--- src/rtl/wb_pkg.sv ---
`default_nettype none
// ============================================================================
// Module      : wb_pkg
// Description : Wishbone B3 registered-feedback burst constants and the
//               shared burst address stepping function. The responder-side
//               incrementer uses the same function so both ends of a burst
//               always agree on the address sequence.
// Revision    : 1.0 - initial release
// ============================================================================
package wb_pkg;

   // Cycle type identifiers
   localparam logic [2:0] CTI_CLASSIC = 3'b000;
   localparam logic [2:0] CTI_INC     = 3'b010;
   localparam logic [2:0] CTI_EOB     = 3'b111;

   // Burst type extensions
   localparam logic [1:0] BTE_LINEAR  = 2'b00;
   localparam logic [1:0] BTE_WRAP4   = 2'b01;
   localparam logic [1:0] BTE_WRAP8   = 2'b10;
   localparam logic [1:0] BTE_WRAP16  = 2'b11;

   // Widest address the stepping function handles; callers zero-extend
   // into this width and keep only their own low bits of the result.
   localparam int WB_ADR_MAX = 64;

   // Next word address of a burst. Linear steps the whole word and rolls
   // over at the caller's width once truncated; wrap modes step only the
   // low 2/3/4 bits and leave the upper bits untouched.
   function automatic logic [WB_ADR_MAX-1:0] wb_next_adr(
      input logic [WB_ADR_MAX-1:0] adr,
      input logic [1:0]            bte
   );
      logic [WB_ADR_MAX-1:0] nxt;
      nxt = adr;
      case (bte)
         BTE_LINEAR: nxt = adr + 64'd1;
         BTE_WRAP4:  nxt[1:0] = adr[1:0] + 2'd1;
         BTE_WRAP8:  nxt[2:0] = adr[2:0] + 3'd1;
         BTE_WRAP16: nxt[3:0] = adr[3:0] + 4'd1;
         default:    nxt = adr + 64'd1;
      endcase
      return nxt;
   endfunction

   // Number of beats in a burst: len+1 for linear, fixed for wrap modes.
   function automatic logic [4:0] wb_burst_beats(
      input logic [1:0] bte,
      input logic [3:0] len
   );
      logic [4:0] beats;
      case (bte)
         BTE_LINEAR: beats = {1'b0, len} + 5'd1;
         BTE_WRAP4:  beats = 5'd4;
         BTE_WRAP8:  beats = 5'd8;
         BTE_WRAP16: beats = 5'd16;
         default:    beats = 5'd1;
      endcase
      return beats;
   endfunction

endpackage : wb_pkg
`default_nettype wire

--- src/rtl/wb_burst_rd.sv ---
`default_nettype none
// ============================================================================
// Module      : wb_burst_rd
// Description : Wishbone B3 registered-feedback burst read initiator. Takes a
//               single-cycle burst request, runs the burst on the bus with
//               linear/wrap4/wrap8/wrap16 address stepping, and forwards each
//               acknowledged word to a local consumer that always accepts.
//               An error response terminates the burst immediately.
//               ADR_W must lie in 4..63.
// Revision    : 1.0 - initial release
// ============================================================================
module wb_burst_rd
   import wb_pkg::*;
#(
   parameter int ADR_W = 30,
   parameter int DW    = 32
) (
   input  logic             clk,
   input  logic             rst_n,

   // Request side
   input  logic             req_i,
   input  logic [ADR_W-1:0] req_adr_i,
   input  logic [1:0]       req_bte_i,
   input  logic [3:0]       req_len_i,
   output logic             busy_o,
   output logic             done_o,
   output logic             err_o,

   // Consumer side
   output logic [DW-1:0]    rd_dat_o,
   output logic             rd_vld_o,

   // Wishbone initiator port
   output logic             wbm_cyc_o,
   output logic             wbm_stb_o,
   output logic [ADR_W-1:0] wbm_adr_o,
   output logic [2:0]       wbm_cti_o,
   output logic [1:0]       wbm_bte_o,
   input  logic [DW-1:0]    wbm_dat_i,
   input  logic             wbm_ack_i,
   input  logic             wbm_err_i
);

   localparam logic [0:0] c_ST_IDLE   = 1'b0;
   localparam logic [0:0] c_ST_ACTIVE = 1'b1;

   logic [0:0]            r_state;
   logic                  r_cyc;
   logic                  r_stb;
   logic [ADR_W-1:0]      r_adr;
   logic [2:0]            r_cti;
   logic [1:0]            r_bte;
   logic [4:0]            r_remain;
   logic                  r_busy;
   logic                  r_done;
   logic                  r_err;
   logic [DW-1:0]         r_rd_dat;
   logic                  r_rd_vld;

   logic                  w_start;
   logic                  w_err_beat;
   logic                  w_ack_beat;
   logic                  w_last_beat;
   logic [4:0]            w_req_beats;
   logic [WB_ADR_MAX-1:0] w_adr_next_full;
   logic [ADR_W-1:0]      w_adr_next;
   logic                  w_unused_adr_hi;

   // Request is only honoured while idle; bus responses only while strobing.
   // An error wins over an acknowledge presented in the same cycle.
   assign w_start     = (r_state == c_ST_IDLE) && req_i;
   assign w_err_beat  = (r_state == c_ST_ACTIVE) && r_stb && wbm_err_i;
   assign w_ack_beat  = (r_state == c_ST_ACTIVE) && r_stb && wbm_ack_i && !wbm_err_i;
   assign w_last_beat = w_ack_beat && (r_remain == 5'd1);
   assign w_req_beats = wb_burst_beats(req_bte_i, req_len_i);

   assign w_adr_next_full = wb_next_adr({{(WB_ADR_MAX-ADR_W){1'b0}}, r_adr}, r_bte);
   assign w_adr_next      = w_adr_next_full[ADR_W-1:0];
   // Upper bits only carry the linear rollover, which truncation discards.
   assign w_unused_adr_hi = ^w_adr_next_full[WB_ADR_MAX-1:ADR_W];

   // Burst FSM and bus signalling: start on request, step on ack, stop on
   // last ack or on error.
   always_ff @(posedge clk or negedge rst_n) begin
      if (!rst_n) begin
         r_state <= c_ST_IDLE;
         r_cyc   <= 1'b0;
         r_stb   <= 1'b0;
         r_adr   <= '0;
         r_cti   <= CTI_CLASSIC;
         r_bte   <= BTE_LINEAR;
         r_busy  <= 1'b0;
      end else begin
         case (r_state)
            c_ST_IDLE: begin
               if (w_start) begin
                  r_state <= c_ST_ACTIVE;
                  r_cyc   <= 1'b1;
                  r_stb   <= 1'b1;
                  r_busy  <= 1'b1;
                  r_adr   <= req_adr_i;
                  r_bte   <= req_bte_i;
                  r_cti   <= (w_req_beats == 5'd1) ? CTI_CLASSIC : CTI_INC;
               end
            end
            c_ST_ACTIVE: begin
               if (w_err_beat || w_last_beat) begin
                  r_state <= c_ST_IDLE;
                  r_cyc   <= 1'b0;
                  r_stb   <= 1'b0;
                  r_busy  <= 1'b0;
                  r_cti   <= CTI_CLASSIC;
                  r_bte   <= BTE_LINEAR;
               end else if (w_ack_beat) begin
                  r_adr <= w_adr_next;
                  // Two beats left before this ack means one left after it.
                  if (r_remain == 5'd2) begin
                     r_cti <= CTI_EOB;
                  end
               end
            end
            default: begin
               r_state <= c_ST_IDLE;
               r_cyc   <= 1'b0;
               r_stb   <= 1'b0;
               r_busy  <= 1'b0;
               r_cti   <= CTI_CLASSIC;
               r_bte   <= BTE_LINEAR;
            end
         endcase
      end
   end

   // Remaining-beat counter: loaded at burst start, decremented per ack.
   always_ff @(posedge clk or negedge rst_n) begin
      if (!rst_n) begin
         r_remain <= 5'd0;
      end else if (w_start) begin
         r_remain <= w_req_beats;
      end else if (w_err_beat) begin
         r_remain <= 5'd0;
      end else if (w_ack_beat) begin
         r_remain <= r_remain - 5'd1;
      end
   end

   // Consumer data path and completion pulses; errored beats carry no data.
   always_ff @(posedge clk or negedge rst_n) begin
      if (!rst_n) begin
         r_rd_dat <= '0;
         r_rd_vld <= 1'b0;
         r_done   <= 1'b0;
         r_err    <= 1'b0;
      end else begin
         r_rd_vld <= w_ack_beat;
         r_done   <= w_last_beat || w_err_beat;
         r_err    <= w_err_beat;
         if (w_ack_beat) begin
            r_rd_dat <= wbm_dat_i;
         end
      end
   end

   assign busy_o    = r_busy;
   assign done_o    = r_done;
   assign err_o     = r_err;
   assign rd_dat_o  = r_rd_dat;
   assign rd_vld_o  = r_rd_vld;
   assign wbm_cyc_o = r_cyc;
   assign wbm_stb_o = r_stb;
   assign wbm_adr_o = r_adr;
   assign wbm_cti_o = r_cti;
   assign wbm_bte_o = r_bte;

endmodule : wb_burst_rd
`default_nettype wire

--- config.mk ---
export PLATFORM = asap7
export DESIGN_NAME = wb_burst_rd
export DESIGN_NICKNAME = d
export VERILOG_FILES = /design/src/rtl/wb_pkg.sv /design/src/rtl/wb_burst_rd.sv
export SDC_FILE = /design/constraint.sdc
export NUM_CORES = 1
export LEC_CHECK = 0
export BUFFER_PORTS_ARGS = -buffer_cell BUFx4_ASAP7_75t_R
export CAP_MARGIN = 20
export CORE_UTILIZATION = 49
export CORNER = BC
export DETAILED_ROUTE_END_ITERATION = 10
export PLACE_DENSITY = 0.83
export SETUP_SLACK_MARGIN = 30.0
export SLEW_MARGIN = 20
export SYNTH_ARGS = -nofsm -noshare
export SYNTH_HDL_FRONTEND = slang
export SYNTH_SLANG_ARGS = --single-unit
--- constraint.sdc ---
# times in ps, capacitances in fF
create_clock -name clk -period 205 [get_ports clk]
set_clock_uncertainty 5 [all_clocks]
set_input_delay 20.5 -clock clk [delete_from_list [all_inputs] [get_ports clk]]
set_output_delay 20.5 -clock clk [all_outputs]
set_load 2 [all_outputs]
==> summary.txt <==
Run status
  – Status: finished, violations left
  – Failing checks: setup timing

Critical path
  – Worst R2R Setup Slack: -6 ps
  – Worst setup SP type: register
  – Worst reg2reg path depth: 7
  – RR Endpoint: wbm_adr_o[18]
  – Setup CP Type: reg2reg
  – CP Max Fanout: 6
  – Reg2reg start: r_state
  – Worst setup path endpoint: wbm_adr_o[18]
  – Critical path data required time: 234 ps
  – Crit path from: r_state
  – CP endpoint kind: register
  – CP Data Arrival Time: 240 ps

STA
  – Worst-Margin Slew: 171 ps
  – Fin crit share: 103%
  – Final hold violations: 0
  – Final setup violation count: 12
  – Final Critical Period: 211 ps
  – Final worst-path setup slack: -5.81 ps
  – FMAX: 4740 MHz
  – RSZ-0062 raised after global routing: yes
  – Slew Limit Fails: 0
  – Slew margin rel.: 46.6%

Drt
  – Via count: 6,426
  – Detail Route Antenna Nets: 0
  – Initial DRC Count: 131
  – Routed vias/inst: 6.78
  – DR DRC count: 0
  – Wire per inst: 2.07 µm
  – Pre-Repair DR Iteration Count: 4
  – Total detailed-routing wirelength: 1960 µm

Clock network
  – CTS H-Tree Depth: 3
  – Later-pin clock latency in the skew report: 48 ps
  – CTS Sinks: 76
  – CTS tree: done
  – Num CTS Buffers: 9
  – Root Buffer Master: BUFx4
  – Clock transition at path regs: 19 ps
  – CTS max path bufs: 2

Die
  – Die H: 13.6 µm
  – Chip width: 13.6 µm
  – Io pins: 146
  – Cell Rows: 42
  – Initial Util: 50.3%
  – Die area: 184 µm²
  – CORE AREA: 130 µm²

Finish
  – Core Util, Final: 80.3%
  – Final instance area: 105 µm²
  – Area Growth Syn to Fin: 59.5%
  – Fillers: 556
  – Most common cell after layout, fill and taps aside: BUFx4
  – Commonest non-fill, non-tap cells in the layout: BUFx4, INVx1, DFFASRHQNx1, TIEHIx1, BUFx2
  – Share of layout cells above drive strength 1: 51.5%
  – Diode count: 0
  – Final net count: 932

Synth
  – Post-synth cell types: 36
  – Predominant post-synthesis flop cell: DFFASRHQNx1
  – Share of the synthesized area in the top cell type: 43.9%
  – Register area share after synthesis: 43.9%
  – Synth Area per Inst: 0.134 µm²
  – FFs w/ async S/R, synth: 100%
  – Largest area contributor in the netlist: DFFASRHQNx1
  – Warnings, synthesis: 1
  – Synth Instances: 489
  – Yosys reg bits: 76
  – Synthesized area: 65.7 µm²
  – Top post-synthesis cells by area: DFFASRHQNx1, AO21x1, AND2x2, INVx1, OA21x2

Power and ir drop
  – P_sw: 1.56 mW
  – Register share of total power: 26.1%
  – Total power: 4.07 mW
  – P_int: 2.51 mW
  – Comb pwr share: 65.4%
  – Switching Share: 38.3%
  – Max rail drop VDD: 13,200 µV
  – Pwr dens: 38,900 mW/mm²
  – P_leak: 62.2 nW
  – Clock power share: 8.5%

Global routing
  – Number of global-route vias before repair: 6,060
  – All-Layer GR Usage: 12.3%
  – Largest net degree at the start of global routing: 77
  – GR Overflow Total: 0
  – First-pass GRT wire length: 2890 µm

Placement
  – Post-DP HPWL: 1270 µm
  – Placed cell areas: 91.0 µm²
  – RePlAce Congestion: 0.575
  – Port Buffers: 145

Run
  – MaxCap Viol Count: 0

Worst hold path
  – HP Class: in2reg
[per-stage QoR]
step	setup WS [ps]	hold WS [ps]	cells	TNS (ps)
after floorplan	-20.5	-1.40	564	-198
after global placement	-4.35	35.5	819	-4.35
after detailed placement	-7.42	36.1	819	-8.56
after CTS	-2.08	0.306	919	-5.86
after global routing	-7.83	-0.821	948	-63.9
final	-5.81	1.12	948	-27.4
[Yosys cell counts, drive strengths merged, types with 6 or more instances]
| cell type | n |
|---|---|
| OR5 | 6 |
| NAND2 | 8 |
| NOR2 | 11 |
| AO21 | 63 |
| BUF | 30 |
| INV | 85 |
| OR3 | 23 |
| OA211 | 7 |
| OR4 | 22 |
| AOI21 | 7 |
| AND2 | 42 |
| OR2 | 9 |
| DFFASRHQN | 76 |
| AO32 | 13 |
| AND3 | 10 |
| OAI21 | 9 |
| OA21 | 26 |
| AOI22 | 9 |
[registers in the layout, indices dropped and copies added (netlist names)]
signal     cells
r_remain       5
busy_o         1
rd_dat_o      32
wbm_cti_o      2
wbm_adr_o     30
r_state        1
wbm_bte_o      2
rd_vld_o       1
err_o          1
done_o         1
[power groups by stage]
stage | logic, mW | registers, mW | clock network, mW
floorplan | 1.42 | 1.12 | 0
global placement | 2.24 | 1.07 | 0
detailed placement | 2.27 | 1.08 | 0
CTS | 2.50 | 1.06 | 0.345
global route | 2.75 | 1.07 | 0.365
finish | 2.66 | 1.06 | 0.348
[worst min path at each step]
stage / from / end / cells after the start
after floorplan: rst_n / busy_o / 0
after global placement: req_adr_i[23] / wbm_adr_o[23] / 3
after detailed placement: req_adr_i[23] / wbm_adr_o[23] / 3
after CTS: req_adr_i[4] / wbm_adr_o[4] / 3
after global routing: req_adr_i[11] / wbm_adr_o[11] / 3
final: req_bte_i[1] / r_remain[4] / 4
[cells by family after synthesis]
group | share of synthesized area [%]
buffers and inverters | 9.57
AND/OR/NAND/NOR | 19.5
XOR/XNOR | 1.22
flip-flops | 43.9
other | 0.0666
AO/OA/AOI/OAI | 25.8
[metal layers]
metal	GRT usage, %	wire, µm	vias to the layer above
M7	0	0	-
M6	0	0	0
M5	5.37	127	0
M4	2.77	208	131
M3	27.0	1040	578
M2	25.0	584	3372
M1	-	-	2345
[worst max-delay path, stage by stage (launching register included)]
cell and delay, ps:
DFFASRHQNx1 49, OR2x2 22, OR3x2 30, INVx6 10, AO211x2 29, BUFx6f 17
AO221x1 16, OA21x2 17
[layout make-up]
class | instances | area (µm²) | area share [%]
Clock buffer | 11 | 1.06 | 1.02
Clock inverter | 5 | 0.437 | 0.418
Inverter | 85 | 3.95 | 3.77
Multi-Input combinational cell | 297 | 32.7 | 31.2
Sequential cell | 76 | 28.8 | 27.5
Tap cell | 84 | 2.45 | 2.34
Tie cell | 76 | 3.32 | 3.18
Timing Repair Buffer | 314 | 32.0 | 30.6
[repair_timing]
item / 4_1_cts / 5_1_grt
hold buffers: 60 / 8
endpoints found under the hold margin: 90 / 9
endpoints found under the setup margin: 75 / 81
setup buffers: 19 / 16
pin swaps: 25 / 18
gates resized for setup: 46 / 28
cloned: 5 / 5
No activity file was read; power rests on OpenSTA's default activity.
